===== config.mk =====
export PLATFORM = asap7
export DESIGN_NAME = ps2_receiver
export DESIGN_NICKNAME = d
export VERILOG_FILES = /design/src/rtl/ps2_pkg.sv /design/src/rtl/ps2_sync_fifo.sv /design/src/rtl/ps2_receiver.sv
export SDC_FILE = /design/constraint.sdc
export NUM_CORES = 1
export LEC_CHECK = 0
export BUFFER_PORTS_ARGS = -buffer_cell BUFx2_ASAP7_75t_R
export CORE_MARGIN = 1
export CORE_UTILIZATION = 35
export CORNER = TC
export CTS_CLUSTER_DIAMETER = 30
export DETAILED_ROUTE_END_ITERATION = 10
export GPL_TIMING_DRIVEN = 0
export HOLD_SLACK_MARGIN = 6.0
export MAX_ROUTING_LAYER = M5
export REMOVE_ABC_BUFFERS = 1
export SLEW_MARGIN = 15
export SYNTH_ARGS = -nofsm -noshare
export SYNTH_HDL_FRONTEND = slang
export SYNTH_SLANG_ARGS = --single-unit

===== constraint.sdc =====
# times in ps, capacitances in fF
create_clock -name clk -period 320 [get_ports clk]
set_input_delay 16 -clock clk [delete_from_list [all_inputs] [get_ports clk]]
set_output_delay 16 -clock clk [all_outputs]
set_load 2 [all_outputs]

===== src/rtl/ps2_pkg.sv =====
// Shared types and helpers for the PS/2 receiver: FSM states, frame constants
// and the odd-parity check.
package ps2_pkg;

  localparam int unsigned PS2_DATA_BITS = 8;
  localparam int unsigned BIT_CNT_W     = $clog2(PS2_DATA_BITS);

  typedef enum logic [1:0] {
    ST_IDLE   = 2'd0,
    ST_DATA   = 2'd1,
    ST_PARITY = 2'd2,
    ST_STOP   = 2'd3
  } ps2_state_e;

  // True when data plus parity bit carry an odd number of ones.
  function automatic logic odd_parity_ok(input logic [PS2_DATA_BITS-1:0] data,
                                         input logic par);
    return ^{data, par};
  endfunction

endpackage


===== src/rtl/ps2_sync_fifo.sv =====
// Small scan-code FIFO; a pop in the same cycle frees room for a push when full.
module ps2_sync_fifo
  import ps2_pkg::*;
#(
  parameter int unsigned DEPTH = 4
) (
  input  logic                        clk,
  input  logic                        rst,
  input  logic                        push_i,
  input  logic [PS2_DATA_BITS-1:0]    data_i,
  input  logic                        pop_i,
  output logic [PS2_DATA_BITS-1:0]    head_c,
  output logic [$clog2(DEPTH):0]      count_o,
  output logic                        full_c,
  output logic                        empty_c
);

  localparam int unsigned AW = $clog2(DEPTH);
  localparam int unsigned CW = AW + 1;

  logic [PS2_DATA_BITS-1:0] mem_q [DEPTH];
  logic [AW-1:0]            wr_ptr_q;
  logic [AW-1:0]            rd_ptr_q;
  logic [CW-1:0]            count_q;
  logic                     do_pop;
  logic                     do_push;

  assign empty_c = (count_q == '0);
  assign full_c  = (count_q == CW'(DEPTH));
  assign do_pop  = pop_i && !empty_c;
  assign do_push = push_i && (!full_c || do_pop);

  assign head_c  = empty_c ? '0 : mem_q[rd_ptr_q];
  assign count_o = count_q;

  always_ff @(posedge clk) begin
    if (do_push) begin
      mem_q[wr_ptr_q] <= data_i;
    end
  end

  always_ff @(posedge clk) begin
    if (rst) begin
      wr_ptr_q <= '0;
      rd_ptr_q <= '0;
      count_q  <= '0;
    end else begin
      if (do_push) wr_ptr_q <= wr_ptr_q + AW'(1);
      if (do_pop)  rd_ptr_q <= rd_ptr_q + AW'(1);
      count_q <= count_q + CW'(do_push) - CW'(do_pop);
    end
  end

endmodule


===== src/rtl/ps2_receiver.sv =====
// PS/2 device-to-host frame receiver feeding a scan-code FIFO with sticky error flags.
// Optional mid-frame timeout is enabled by defining PS2_RX_TIMEOUT_EN.
module ps2_receiver
  import ps2_pkg::*;
#(
  parameter int unsigned FIFO_DEPTH     = 4,
  parameter int unsigned SYNC_STAGES    = 2,
  parameter int unsigned TIMEOUT_CYCLES = 20000
) (
  input  logic                          clk,
  input  logic                          rst,
  input  logic                          ps2_clk,
  input  logic                          ps2_data,
  input  logic                          clr,
  output logic [PS2_DATA_BITS-1:0]      rx_data,
  output logic                          rx_valid,
  output logic [$clog2(FIFO_DEPTH):0]   fifo_count,
  output logic                          overflow,
  output logic                          parity_err,
  output logic                          frame_err
);

  logic [SYNC_STAGES-1:0]   clk_sync_q;
  logic [SYNC_STAGES-1:0]   dat_sync_q;
  logic                     clk_prev_q;
  logic                     clk_s;
  logic                     dat_s;
  logic                     fall_c;
  logic                     clr_q;
  logic                     pop_edge_c;

  ps2_state_e               state_q;
  logic [BIT_CNT_W-1:0]     bit_cnt_q;
  logic [PS2_DATA_BITS-1:0] shreg_q;
  logic                     par_q;

  logic                     stop_fall_c;
  logic                     par_ok_c;
  logic                     push_c;
  logic                     timeout_c;
  logic                     full_c;
  logic                     empty_c;

  logic                     ovf_q;
  logic                     perr_q;
  logic                     ferr_q;

  // Pin synchronizers idle high, matching the released bus.
  always_ff @(posedge clk) begin
    if (rst) begin
      clk_sync_q <= '1;
      dat_sync_q <= '1;
      clk_prev_q <= 1'b1;
      clr_q      <= 1'b0;
    end else begin
      clk_sync_q <= {clk_sync_q[SYNC_STAGES-2:0], ps2_clk};
      dat_sync_q <= {dat_sync_q[SYNC_STAGES-2:0], ps2_data};
      clk_prev_q <= clk_s;
      clr_q      <= clr;
    end
  end

  assign clk_s      = clk_sync_q[SYNC_STAGES-1];
  assign dat_s      = dat_sync_q[SYNC_STAGES-1];
  assign fall_c     = clk_prev_q && !clk_s;
  assign pop_edge_c = clr && !clr_q;

`ifdef PS2_RX_TIMEOUT_EN
  localparam int unsigned TMO_W = $clog2(TIMEOUT_CYCLES + 1);

  logic [TMO_W-1:0] tmo_q;

  always_ff @(posedge clk) begin
    if (rst || state_q == ST_IDLE || fall_c) begin
      tmo_q <= '0;
    end else begin
      tmo_q <= tmo_q + TMO_W'(1);
    end
  end

  assign timeout_c = (state_q != ST_IDLE) && !fall_c &&
                     (tmo_q == TMO_W'(TIMEOUT_CYCLES - 1));
`else
  logic unused_tmo_c;
  assign unused_tmo_c = (TIMEOUT_CYCLES == 0);
  assign timeout_c    = 1'b0;
`endif

  // Frame FSM: advances only on synchronized PS/2 clock falling edges.
  always_ff @(posedge clk) begin
    if (rst) begin
      state_q   <= ST_IDLE;
      bit_cnt_q <= '0;
      shreg_q   <= '0;
      par_q     <= 1'b0;
    end else if (timeout_c) begin
      state_q <= ST_IDLE;
    end else if (fall_c) begin
      case (state_q)
        ST_IDLE: begin
          if (!dat_s) begin
            state_q   <= ST_DATA;
            bit_cnt_q <= '0;
          end
        end
        ST_DATA: begin
          shreg_q   <= {dat_s, shreg_q[PS2_DATA_BITS-1:1]};
          bit_cnt_q <= bit_cnt_q + BIT_CNT_W'(1);
          if (bit_cnt_q == BIT_CNT_W'(PS2_DATA_BITS - 1)) state_q <= ST_PARITY;
        end
        ST_PARITY: begin
          par_q   <= dat_s;
          state_q <= ST_STOP;
        end
        ST_STOP:  state_q <= ST_IDLE;
        default:  state_q <= ST_IDLE;
      endcase
    end
  end

  assign stop_fall_c = fall_c && (state_q == ST_STOP);
  assign par_ok_c    = odd_parity_ok(shreg_q, par_q);
  assign push_c      = stop_fall_c && dat_s && par_ok_c;

  // Sticky flags: any set in a cycle beats a clear from the pop edge.
  always_ff @(posedge clk) begin
    if (rst) begin
      ovf_q  <= 1'b0;
      perr_q <= 1'b0;
      ferr_q <= 1'b0;
    end else begin
      if (push_c && full_c && !pop_edge_c) ovf_q <= 1'b1;
      else if (pop_edge_c)                 ovf_q <= 1'b0;

      if (stop_fall_c && !par_ok_c) perr_q <= 1'b1;
      else if (pop_edge_c)          perr_q <= 1'b0;

      if ((stop_fall_c && !dat_s) || timeout_c) ferr_q <= 1'b1;
      else if (pop_edge_c)                      ferr_q <= 1'b0;
    end
  end

  ps2_sync_fifo #(
    .DEPTH (FIFO_DEPTH)
  ) u_fifo (
    .clk     (clk),
    .rst     (rst),
    .push_i  (push_c),
    .data_i  (shreg_q),
    .pop_i   (pop_edge_c),
    .head_c  (rx_data),
    .count_o (fifo_count),
    .full_c  (full_c),
    .empty_c (empty_c)
  );

  assign rx_valid   = !empty_c;
  assign overflow   = ovf_q;
  assign parity_err = perr_q;
  assign frame_err  = ferr_q;

endmodule


-- Word-level counts from Yosys, hierarchy flattened
Memory sizes are Yosys's and may differ from the RTL's. A register that Yosys moved wholly into a read port is not among the register bits.
Cells that the tools add are included.
- word-level logic and storage cells: 71
- output and inout port bits: 15
- memories: 1
- bits of input ports: 5
- register bits: 30
- bits in writable memories: 32
- add/subtract/negate cells: 5
- equality and inequality tests: 7
- mux-type cells: 14
- reduce and logical (&&, ||, !) cells: 30
- memories (name ; words ; width ; read ports ; clocked after memory_dff ; wr ports ; line ; RTL):
    u_fifo.mem_q ; 4 ; 8 ; 1 ; 1 ; 1 ; ps2_sync_fifo.sv:21 ; logic [PS2_DATA_BITS-1:0] mem_q [DEPTH];
- operators by type and width (kind ; count):
    logical AND 1 bit ; 11
    parity 9 bit ; 1
    two-way mux 2 bit ; 4
    two-way mux 8 bit ; 1
    case mux 2 bit (4 select lines) ; 1
    nonzero test 2 bit ; 4
    zero test 1 bit ; 7
    == test 3 bit, second input constant ; 2
    two-way mux 1 bit ; 6
    case mux 3 bit (2 select lines) ; 1
    AND reduction 3 bit ; 2
    adder 2 x 1 -> 2 bit, second input constant ; 2
    == test 2 bit, second input constant ; 2
    inequality test 2 bit, second input constant ; 2
    AND reduction 2 bit ; 2
    adder 3 x 1 -> 3 bit ; 1
    adder 3 x 1 -> 3 bit, second input constant ; 1
    zero test 3 bit ; 1
    two-way mux 3 bit ; 1
    subtractor 3 x 1 -> 3 bit ; 1
    == test 2 x 1 -> 1 bit, second input constant ; 1
    zero test 2 bit ; 1
    logical OR 1 bit ; 1

-- Depth between registers and ports, before layout
Gate-level depths: netlist of run 1.
- word-level depth: 8
- depth in mapped cells: 10
- mapped depth without buffers: 9

-- By module
From an unflattened synthesis of run 1, not the netlist that was laid out.
- cells, all modules: 339
- area total of the unflattened synthesis: 43.973 um^2
- by module, submodules not included (module ; area an instance (um^2) ; times used ; cells each ; sequential area each (um^2)):
    ps2_sync_fifo ; 28.825 ; 1 ; 225 ; 11.956
    ps2_receiver ; 15.149 ; 1 ; 114 ; 6.707

-- Least setup slack after synthesis of run 1
Ideal clock, no wire load.
- path type: register to register
- start point: register shreg_q[5]
- end point: register u_fifo.count_q[2] (netlist: u_fifo.count_o[2])
- setup slack: -37.5 ps
- data arrival time: 340.5 ps
- library setup time: 17.0 ps
- required time: 303.0 ps
- clock period less this slack: 357.5 ps
- cell stages (with the launch flop): 11
- cell sequence: DFFHQNx1 XNOR2x1 XNOR2x1 XNOR2x1 XNOR2x2 AND3x1 BUFx2 FAx1 XNOR2x2 XNOR2x2 AND2x2
- longest elaborated chain between the ends: 5
- RTL lines (item ; line ; RTL):
    start: declaration ; ps2_receiver.sv:34 ; logic [PS2_DATA_BITS-1:0] shreg_q;
    start signal: assignment ; ps2_receiver.sv:107 ; shreg_q <= {dat_s, shreg_q[PS2_DATA_BITS-1:1]};
    parity 9 bit ; ps2_pkg.sv:18 ; return ^{data, par};
    logical AND 1 bit ; ps2_receiver.sv:123 ; assign push_c = stop_fall_c && dat_s && par_ok_c;
    logical AND 1 bit ; ps2_sync_fifo.sv:31 ; assign do_push = push_i && (!full_c || do_pop);
    adder 3 x 1 -> 3 bit ; ps2_sync_fifo.sv:50 ; count_q <= count_q + CW'(do_push) - CW'(do_pop);
    subtractor 3 x 1 -> 3 bit ; ps2_sync_fifo.sv:50 ;
    end signal: assignment ; ps2_sync_fifo.sv:50 ;
    end: declaration ; ps2_sync_fifo.sv:24 ; logic [CW-1:0] count_q;
No other way between the ends.
A chain may end at the register's enable or synchronous reset.

-- Worst setup path in the final report of run 1
- start point: register par_q
- end point: register u_fifo.count_q[2] (netlist: u_fifo.count_o[2])
- longest elaborated chain between the ends: 5
- RTL lines (item ; line ; RTL):
    start: declaration ; ps2_receiver.sv:35 ; logic par_q;
    start signal: assignment ; ps2_receiver.sv:112 ; par_q <= dat_s;
    parity 9 bit ; ps2_pkg.sv:18 ;
    logical AND 1 bit ; ps2_receiver.sv:123 ;
    logical AND 1 bit ; ps2_sync_fifo.sv:31 ;
    adder 3 x 1 -> 3 bit ; ps2_sync_fifo.sv:50 ;
    subtractor 3 x 1 -> 3 bit ; ps2_sync_fifo.sv:50 ;
No other way between the ends.

==> metrics list, run 1 <==
- Headroom to the max-slew limit came out at 0.430.
- Cell family contributing the most delay on the critical path: XOR/XNOR gates
- Setup crit start kind: flip-flop
* Layout Utilization: 0.403
- After global routing the overflow that remains totals 0.
- Final Hold Vio Count: 0
- Combined area of all synthesized cells: 43.7 µm²
- Before antenna repair, the detailed router went through 4 iterations.
- Number of H-tree levels: 3
- Entering global routing, the biggest net connects 33 pins.
- Final worst-path cycle share: 1.05
- Final setup viols: 1
* Antenna cell count: 0
* Sinks on the clock net: 64
* Hold WC Path Type: primary input to flip-flop
- Critical path cell sequence: XNOR2x1, XNOR2x1, XNOR2x1, XNOR2x2, AND3x2, FAx1, XNOR2x2, XNOR2x2, AND2x2
- Delay of the slowest critical-path stage: 61 ps
* Antenna Violating Nets Remaining: 0
- In this run the worst path has a maximum fanout of 2.
- Initial DRC count: 59
- On the final layout, the worst hold slack is 10.6 ps.
- At the end of routability-driven placement, the weighted congestion stood at 0.554.
- Detailed-route vias per instance: 6.54
- Post-route minimum period: 336 ps
* Fmax achieved: 2970 MHz
* Worst vdd rail ir drop: 4880 µV
* Vias in the first global route: 2747
* Routed wirelength normalized by instance count: 1.86 µm
- For this configuration, the core starts out at a cell density of 0.355.
- Summing all non-filler instances in the final layout gives an area of 49.6 µm².
- Data arrival time of the critical path: 385 ps
* Area of the die: 174 µm²
- Cell count after synthesis: 330
- Status: complete, but fails checks
* Maximum clock path buffer count: 2
- After clock tree synthesis, the clock-pin slew on the worst setup and hold paths is 20 ps.
- The critical path is of the flip-flop to flip-flop type.
* Leading register cell type out of synthesis: DFFHQNx1
- Die outline height: 13.2 µm
- Across every metal layer, demand over resource in global routing totals 0.0782.
* Kind of capture point of the worst setup path: flip-flop
- M4 Wirelength: 50 µm
- On the final layout, the worst clock skew is 3.26 ps.
- Buffers placed on the I/O ports in this run total 19.
- Global-route wire length before repair: 1.32 mm
- Max-cap violations in this run came to 0.
* Clock tree from TritonCTS: done
- After detailed routing, the M3 layer carries 393 µm of wire.
* Wl on M2: 377 µm
* Total power draw: 571 µW
- The area growth from synthesis to layout is 13.5%.
- Nets@finish: 370
- Unrepaired setup endpoints after global routing: yes
- Flop and latch count out of synthesis: 64
- Insertion delay to the later sink of the worst-skew pair: 61 ps
* Slew @ Worst Pin: 182 ps
* Placed Instance Area: 46.1 µm²
- Slowest cell on crit path: DFFHQNx1
- I/O Pins: 20
* Post-DP HPWL: 541 µm
- Power spread over the standard cell area amounts to 11500 mW/mm².
- The checks that failed: negative setup slack.
* Routed WL: 833 µm
- Row generation in the floorplan step produced 41 rows.
- For this run, the number of Yosys warnings is 1.
* Worst Slack Setup Final: -16.3 ps
- For this run, asynchronously set or reset flops after synthesis account for 0.
* Post-synthesis area per instance: 0.132 µm²
- The number of clock buffers added by TritonCTS is 9.
- The critical path contains buffers and inverters numbering 0 combined.
* Static leakage: 0.0493 µW
- Share of final-layout standard cells stronger than drive strength 1: 0.391
- After detailed routing, the number of remaining DRC violations is 0.
- The floorplan step defined a core boundary enclosing 123 µm².
- In this run the clock root is driven by a BUFx4.
* Sequential-to-total area share from yosys stat: 0.427
* Total via count after detailed routing: 2931
- Critical Path RT: 369 ps
* Final-report max-slew violation count: 0
- Post-synthesis cell type count: 30
- Die Width: 13.2 µm
==> report_power, final <==
| group | switching [µW] | total [µW] | internal [µW] |
|---|---|---|---|
| Clock | 78.1 | 161 | 82.6 |
| Combinational | 61.9 | 149 | 86.8 |
| Sequential | 13.6 | 262 | 248 |
==> per-stage QoR <==
stage | setup slack [ps] | setup TNS, ps | instances
final | -16.3 | -16.3 | 448
after global routing | -25.4 | -25.4 | 448
after CTS | -25.2 | -25.2 | 442
after detailed placement | -79.9 | -555 | 414
after global placement | -78.8 | -559 | 414
after floorplan | -56.9 | -71.2 | 313
==> path summary, 6_finish.rpt <==
check | from | endpoint | slack, ps | cells past startpoint
setup / recovery | par_q | u_fifo.count_o[2] | -16 | 9
hold / removal | ps2_data | dat_sync_q[0] | 11 | 4
setup reg to reg | par_q | u_fifo.count_o[2] | -16 | 9
hold reg to reg | dat_sync_q[0] | dat_sync_q[1] | 46 | 1
==> cells in the final DEF (no fill, tap or decap), drive strengths merged <==
cell type	netlist	layout
OAI21	2	2
OR2	4	4
XOR2	2	2
BUF	17	52
DFFHQN	64	64
NOR2	4	4
OR5	1	1
AND3	17	17
AND5	3	3
FA	1	1
AO32	2	2
AND4	12	12
INV	43	43
AOI21	18	18
OR3	11	11
XNOR2	10	11
AO21	13	13
NAND2	26	26
NAND3	1	1
OA211	29	29
OR4	10	10
OA21	30	30
AND2	9	9
NOR3	1	1
==> worst register-to-register path: stages (launching register included) <==
cell and delay [ps]:
DFFHQNx1 61, XNOR2x1 29, XNOR2x1 28, XNOR2x1 28, XNOR2x2 42, AND3x2 24, FAx1 24, XNOR2x2 41
XNOR2x2 28, AND2x2 19
==> layer usage <==
layer  vias to the layer above  share of wire  track usage
M1                        1202              -            -
M2                        1595           0.45        0.145
M3                         123           0.47        0.112
M4                          11          0.060       0.0218
M5                           0          0.014       0.0155
M6                           0              0            -
M7                           -              0            -
==> state kept, by name, indices dropped and copies added (netlist names), named ones only <==
name             cells
u_fifo.mem_q        32
shreg_q              8
bit_cnt_q            3
u_fifo.count_o       3
clk_sync_q           2
dat_sync_q           2
state_q              2
u_fifo.rd_ptr_q      2
u_fifo.wr_ptr_q      2
clk_prev_q           1
clr_q                1
frame_err            1
overflow             1
par_q                1
parity_err           1
==> cell type report <==
class | instances | area [µm²]
Fill cell | 625 | 73.5
Timing Repair Buffer | 39 | 3.00
Clock buffer | 13 | 1.47
Inverter | 43 | 1.88
Multi-Input combinational cell | 207 | 22.1
Tap cell | 82 | 2.39
Sequential cell | 64 | 18.7
==> synth_stat cells, types with 2 or more instances <==
cell      instances  area (µm²)
NAND2x1          25        2.19
XNOR2x2           6       0.962
OR4x1            10        1.02
XNOR2x1           4       0.700
AND2x2            9       0.787
DFFHQNx1         64        18.7
AND4x1           10        1.02
AO32x1            2       0.233
OA21x2           30        3.06
AND4x2            2       0.233
OAI21x1           2       0.233
AO21x1           13        1.14
OR3x1            11       0.962
AND5x1            3       0.350
XOR2x2            2       0.321
OA211x2          29        3.38
OR2x2             4       0.350
INVx1            43        1.88
NOR2x1            4       0.350
AOI21x1          18        2.10
AND3x1           17        1.49
BUFx2            14        1.02
==> repair_timing <==
action / CTS / global route
setup buffers: 5 / 6
resized for setup: 7 / 2
endpoints found under the hold margin: 8 / 0
gates cloned: 1 / 0
hold buffers: 9 / 0
setup endpoints to repair: 34 / 29
pin swaps: 1 / 5
==> logic make-up (layout without fill, tap and decap cells) <==
family / count (synthesis) / in the layout / share of synthesized area
DFF: 64 / 64 / 0.427
xor gates and xnor gates: 12 / 13 / 0.0454
adders and majority gates: 1 / 1 / 0.00467
AOI/OAI and AO/OA: 94 / 94 / 0.232
and+or+nand+nor: 99 / 99 / 0.216
buffers and inverters: 60 / 95 / 0.0744
No activity file was read; power rests on OpenSTA's default activity.
==> run 2: changes to the inputs <==
--- a/config.mk
+++ b/config.mk
@@ -11,6 +11,7 @@
 export CORNER = TC
 export CTS_CLUSTER_DIAMETER = 30
 export DETAILED_ROUTE_END_ITERATION = 10
+export GPL_ROUTABILITY_DRIVEN = 0
 export GPL_TIMING_DRIVEN = 0
 export HOLD_SLACK_MARGIN = 6.0
 export MAX_ROUTING_LAYER = M5
==> constraint.sdc (replaced) <==
# times in ps, capacitances in fF
create_clock -name clk -period 290 [get_ports clk]
set_input_delay 14.5 -clock clk [delete_from_list [all_inputs] [get_ports clk]]
set_output_delay 14.5 -clock clk [all_outputs]
set_load 2 [all_outputs]
==> run 2 against run 1 <==
The flow still finishes with violations (negative setup slack); wire length rose by 6.0%; maximum frequency barely moved; register-to-register slack worse by 30 ps; critical endpoint unchanged; largest cell class unchanged.
==> metrics list, run 2 (synthesis gave the netlist of run 1 again) <==
* Buffer and inverter count on the worst path: 0 (unchanged)
- The worst setup path is launched from a flip-flop.
* Cell row count: 41 (unchanged)
- Share of final-layout standard cells stronger than drive strength 1: 0.414 (+0.0231)
* Setup Total Neg Slack: -511 ps (-495 ps)
- The overall die width came to 13.2 µm (unchanged).
- Worst slew margin: 0.430 (-0.000439)
- Routed WL: 883 µm (+6.0%)
- In this run the most critical hold path is launched from clr.
- The upper clock frequency limit came to 2970 MHz (about the same).
* Total power divided by cell area: 12500 mW/mm² (+8.3%)
* Final Hold Vio Count: 0 (unchanged)
- The insertion delay of the later-clocked pin in the worst-skew pair came to 62 ps (about the same).
- Starting Density: 0.355 (unchanged)
* Critical path cell sequence: XNOR2x1, XNOR2x1, XNOR2x1, XNOR2x2, AND3x2, FAx1, XNOR2x2, XNOR2x2, AND2x2
- The count of clock tree sinks came to 64 (unchanged).
- The sum of M3 wire segment lengths after detailed routing was 411 µm (+4.6%).
- STA classifies the critical path endpoint as a flip-flop.
* Largest net degree at the start of global routing: 30 (-9.1%)
- The data arrival time at the worst-slack endpoint is 386 ps (about the same).
- On the critical path, the stage with the largest delay is an instance of DFFHQNx1.
* Number of instances on the worst hold path: 4 (unchanged)
* Minimum setup slack among reg-to-reg paths: -46 ps (-30 ps)
- Die outline height: 13.2 µm (unchanged)
- Worst Slack Setup Final: -46.4 ps (-30.2 ps)
- The standby leakage power was 0.0523 µW (+6.2%).
- The H-tree depth is 3 (unchanged).
- The clock skew was 3.73 ps (+0.469 ps).
* Worst vdd rail ir drop: 5410 µV (+11%)
- The library cell used most frequently in the layout, excluding fill and tap cells, is DFFHQNx1.
* Number of remaining DRC errors: 0 (unchanged)
- The total track usage came to 0.0801 (+0.00193).
- Total via count after detailed routing: 3049 (+4.0%)
- Ranked by flip-flop count, first place goes to u_fifo.mem_q.
* Hold WC Path Type: primary input to flip-flop
* Layout area overhead: 16.3%
- Worst hold slack after final layout: 8.87 ps (-1.70 ps)
- The number of flip-flops under the largest register name came to 32 (unchanged).
- Crit-path max FO: 2 (unchanged)
- Slew @ Worst Pin: 182 ps (+0.140 ps)
* Post-route design area: 50.9 µm² (+2.5%)
* Wl on M2: 384 µm (+1.9%)
- The worst register-to-register path begins at par_q.
* Largest registers: u_fifo.mem_q: 32 flops, shreg_q: 8 flops
- CTS Root Cell: BUFx4
- Nets@finish: 381 (+3.0%)
- Layout Utilization: 0.413 (+0.0102)
- In the layout the commonest cells are DFFHQNx1 (59), INVx1 (42), BUFx2 (32).
- The setup path with the least slack is of type flip-flop to flip-flop.
* Final worst-path cycle share: 1.16 (+0.109)
* Port Buf Inserts: 19 (unchanged)
* Total power draw: 634 µW (+11%)
- The final reports fail on negative setup slack.
- The count of final setup violators came to 34 (+33).
- Antenna Violating Nets Remaining: 0 (unchanged)
- Setup repair after global routing could not meet its margin everywhere.
- The highest cell delay on the worst timing path is 61 ps (about the same).
- Seq. cell area: 18.7 µm² (about the same)
- For hold timing, the worst endpoint is clr_q.
- The count of final max-slew check failures is 0 (unchanged).
- R2R depth: 9 (unchanged)
* Core ar.: 123 µm² (unchanged)
- The total area of multi-input combinational cells is 22.1 µm² (unchanged).
- Vias in the first global route: 2782 (+1.3%)
- The first-iteration detailed-routing DRC count was 59 (unchanged).
- The antenna diode count is 0 (unchanged).
- The total overflow reported by the global router came to 0 (unchanged).
* Post-DP HPWL: 541 µm (unchanged)
- The clock buffer count from CTS was 9 (unchanged).
- Critical Path RT: 340 ps (-29 ps)
- M4 Wirelength: 70 µm (+40%)
* Area of the die: 174 µm² (unchanged)
- Detailed-route vias per instance: 6.64 (+1.5%)
* I/O Pins: 20 (unchanged)
* Reg-to-reg endpoint: u_fifo.count_o[2]
* Cell family contributing the most delay on the critical path: XOR/XNOR gates
- The number of detailed-route iterations in the first pass was 4 (unchanged).
* Maximum clock path buffer count: 2 (unchanged)
- Routed wirelength normalized by instance count: 1.92 µm (+3.5%)
- Placed Instance Area: 46.1 µm² (unchanged)
- Total of fill cells in the finished design: 622 (-0.48%)
- Clock tree from TritonCTS: done
- The number of maximum-capacitance violations is 0 (unchanged).
- The clock slew at the register clock pins of the worst setup and hold paths came to 20 ps (about the same).
- The post-route minimum period is 336 ps (+0.157 ps).
* Status: complete, but fails checks
- The global-route wire length before repair is 1.36 mm (+2.5%).
## run 2: cell count changes in the layout (fill, tap and decap cells not counted), sizes merged
cell	before	now
BUF	52	63
## run 2: stage by stage
step                setup WS (ps)  std cells
global route                -54.7        459
detailed placement           -110        414
global placement             -109        414
floorplan                   -86.9        313
finish                      -46.4        459
CTS                         -49.7        448
## run 2: worst max-delay path by stage
stage / startpoint / to / slack, ps / cells past startpoint
finish: par_q / u_fifo.count_o[2] / -46 / 9
global placement: state_q[1] / u_fifo.count_o[2] / -109 / 8
detailed placement: state_q[1] / u_fifo.count_o[2] / -110 / 8
floorplan: shreg_q[5] / u_fifo.count_o[2] / -87 / 9
CTS: shreg_q[5] / u_fifo.count_o[2] / -50 / 9
global route: shreg_q[7] / u_fifo.count_o[2] / -55 / 9
## run 2: power breakdown
part           leakage, µW  total, µW  internal (µW)  switching, µW
clock network      0.00182        178           91.1           86.7
registers           0.0142        287            274           13.2
logic               0.0363        169           97.6           71.4
## run 2: worst min-delay path, cell delays in order
cell and delay, ps:
BUFx2 15, BUFx2 19, BUFx2 18, AND2x2 19
## run 2: layout make-up
type / instances / share of cell area
tap: 82 / 0.0470
multi-input combinational: 207 / 0.435
sequential: 64 / 0.369
inverter: 43 / 0.0373
clock buffer: 13 / 0.0290
timing repair buffer: 50 / 0.0831
## run 2: timing repair
item	in CTS	in global routing
setup buffers	11	7
hold buffers	9	1
hold endpoints to repair	8	1
endpoints found under the setup margin	45	34
resized for setup	10	6
cloned	1	3
pin swaps	5	18
## run 2: layer usage
layer,track usage,vias to the layer above,share of wire
M6,-,0,0
M7,-,-,0
M4,0.0218,15,0.079
M1,-,1225,-
M2,0.149,1673,0.43
M3,0.114,136,0.47
M5,0.0155,0,0.018
==> run 3: changes to the inputs <==
==> constraint.sdc (replaced) <==
# times in ps, capacitances in fF
create_clock -name clk -period 345 [get_ports clk]
set_input_delay 17.25 -clock clk [delete_from_list [all_inputs] [get_ports clk]]
set_output_delay 17.25 -clock clk [all_outputs]
set_load 2 [all_outputs]
==> run 3 against run 2 <==
The flow now finishes without violations; global-route usage fell by 0.25 points; clock skew is 0.25 ps higher; critical path depth stayed put; count of clock-buffer cells in the layout unchanged; critical path type unchanged; largest cell class unchanged.
==> metrics list, run 3 (synthesis gave the netlist of run 1 again) <==
* Cell row count: 41 (unchanged)
- The overall die width is 13.2 µm (unchanged).
* Post-DP HPWL: 541 µm (unchanged)
- Post-route minimum period: 344 ps (+7.36 ps)
- Switching Power: 142 µW (-17%)
* I/O Pins: 20 (unchanged)
- The flow ran to the end, and the final reports show no timing, DRC or antenna violations.
- The count of final setup violators is 0 (-100%).
- The fraction of power consumed by combinational cells came to 0.257 (-0.010).
- The largest voltage drop on the vdd net came to 4540 µV (-16%).
- Final-report max-slew violation count: 0 (unchanged)
* Layout area overhead: 12.3%
- The via count of the first global-routing pass is 2727 (-2.0%).
- Power share of the clock group: 0.282 (about the same)
- The total track usage is 0.0775 (-0.00255).
- Wl on M2: 370 µm (-3.6%)
* Static leakage: 0.0482 µW (-7.8%)
- Top reg by flops: u_fifo.mem_q
- Final worst-path cycle share: 0.996 (-0.164)
* Total power divided by cell area: 10700 mW/mm² (-14%)
- Initial DRC count: 72 (+22%)
- Antenna cell count: 0 (unchanged)
* Largest registers: u_fifo.mem_q: 32 flops, shreg_q: 8 flops
- Final Hold Vio Count: 0 (unchanged)
- The upper clock frequency limit is 2910 MHz (-2.1%).
- STA classifies the critical path endpoint as a flip-flop.
- Setup repair after global routing could not meet its margin everywhere.
- Number of H-tree levels: 3 (unchanged)
- Worst slew margin: 0.427 (-0.00339)
- DR pass1 iterations: 4 (unchanged)
- Slew @ Worst Pin: 183 ps (+1.09 ps)
- Nets@finish: 366 (-3.9%)
- The count of vias placed by the detailed router is 2942 (-3.5%).
* Switching Share: 0.269 (-0.00132)
- In this run the worst hold path is classified as primary input to flip-flop.
- Data arrival time of the critical path: 393 ps (+7 ps)
* Max-cap check violation count: 0 (unchanged)
- The top cell types in the final layout, fill and taps aside, are DFFHQNx1 (60), INVx1 (43), BUFx2 (31).
- The least setup slack across all paths after layout was 1.21 ps (+47.6 ps).
- Clock buffer count from CTS: 9 (unchanged)
- The final wirelength was 826 µm (-6.5%).
- Residual overflow from global routing: 0 (unchanged)
- The worst setup slack for register-to-register paths was 1 ps (+48 ps).
- Area used by multi-input combinational logic: 22.0 µm² (-0.53%)
* Clock tree from TritonCTS: done
- The minimum setup slack after placement is -54.9 ps (+55.0 ps).
- The filler cell count in the final layout was 619 (-0.48%).
* CTS Root Cell: BUFx4
- Seq. cell area: 18.7 µm² (-0.16%)
* Sinks on the clock net: 64 (unchanged)
- Routed wirelength normalized by instance count: 1.86 µm (-3.3%)
- Maximum clock path buffer count: 2 (unchanged)
- Crit-path max FO: 3 (+1)
- The maximum number of pins on one net before global-route repair is 33 (+10%).
- The placeable core area came to 123 µm² (unchanged).
- Leaving out fill and tap cells, the most frequent cell in the layout is DFFHQNx1.
- Share of final-layout standard cells stronger than drive strength 1: 0.381 (-0.0326)
- Area of the die: 174 µm² (unchanged)
- Setup crit start kind: flip-flop
- Antenna Violating Nets Remaining: 0 (unchanged)
- The sum of M3 wire segment lengths after detailed routing was 387 µm (-5.8%).
- The effective utilization at floorplan came to 0.355 (unchanged).
* Number of flip-flops under the largest register name: 32 (unchanged)
- The number of buffer cells added on primary ports came to 19 (unchanged).
- The highest metal layer carrying signal wires in the routed design is M5.
* Worst hold slack after final layout: 11.2 ps (+2.38 ps)
- Setup skew after layout: 3.98 ps (+0.253 ps)
- Category of the critical setup timing path: flip-flop to flip-flop
* M4 Wirelength: 55 µm (-21%)
- Clock transition at the registers of the reported paths: 20 ps (about the same)
* Global-route wire length before repair: 1.31 mm (-3.2%)
- Number of remaining DRC errors: 0 (unchanged)
- The power share of the sequential group is 0.460 (+0.007).
* Critical Path RT: 394 ps (+55 ps)
- Detailed-route vias per instance: 6.63 (-0.25%)
- The vertical die dimension is 13.2 µm (unchanged).
- Insertion delay to the later sink of the worst-skew pair: 62 ps (about the same)
- The cell-internal power is 385 µW (-17%).
-- run 3: power by group through the flow --
stage	clock, µW	sequential (µW)	combinational [µW]
2_1_floorplan	0	249	98.9
3_3_place_gp	0	251	134
3_5_place_dp	0	251	134
4_1_cts	150	242	137
5_1_grt	158	243	142
6_report	149	243	135
-- run 3: final timing paths --
kind                               startpoint                 to  cells past startpoint
worst max-delay path               shreg_q[6]  u_fifo.count_o[2]                      9
worst min-delay path                 ps2_data      dat_sync_q[0]                      4
worst min register to register  dat_sync_q[0]      dat_sync_q[1]                      1
worst max register to register     shreg_q[6]  u_fifo.count_o[2]                      9
-- run 3: final cells by class --
cell class / count / share of cell area
inverters: 43 / 0.0383
clock buffers: 13 / 0.0300
flip-flops and latches: 64 / 0.381
multi-input cells: 207 / 0.448
well taps: 82 / 0.0487
repair buffers: 35 / 0.0537
-- run 3: layer usage --
metal  GRT usage  up-vias
M4        0.0213       14
M5        0.0155        0
M6             -        0
M2         0.145     1614
M7             -        -
M3         0.110      122
M1             -     1192
-- run 3: critical path, cell delays in order, from the launching register on --
cell and delay, ps:
DFFHQNx1 65, XNOR2x1 29, XNOR2x1 27, XNOR2x1 30, XNOR2x2 43, AND3x2 24
FAx1 24, XNOR2x2 41, XNOR2x2 28, AND2x2 19
-- run 3: what timing repair did --
action	in CTS	in global routing
hold buffers	9	1
hold endpoints to repair	8	1
gates resized for setup	4	2
endpoints found under the setup margin	10	10
gates cloned	1	0
setup buffers	2	4
pin swaps	1	2
-- run 3: stage by stage --
stage / cell area (µm²) / utilization / TNS, ps / instances / power [µW]
after floorplan: 42.3 / - / -31.9 / 313 / 348
after global placement: 46.1 / 0.374 / -77.0 / 414 / 385
after detailed placement: 46.1 / 0.374 / -76.3 / 414 / 385
after CTS: 48.7 / 0.395 / -9.65 / 439 / 530
after global routing: 49.1 / 0.399 / -9.05 / 444 / 543
final: 49.1 / 0.399 / 0 / 444 / 527
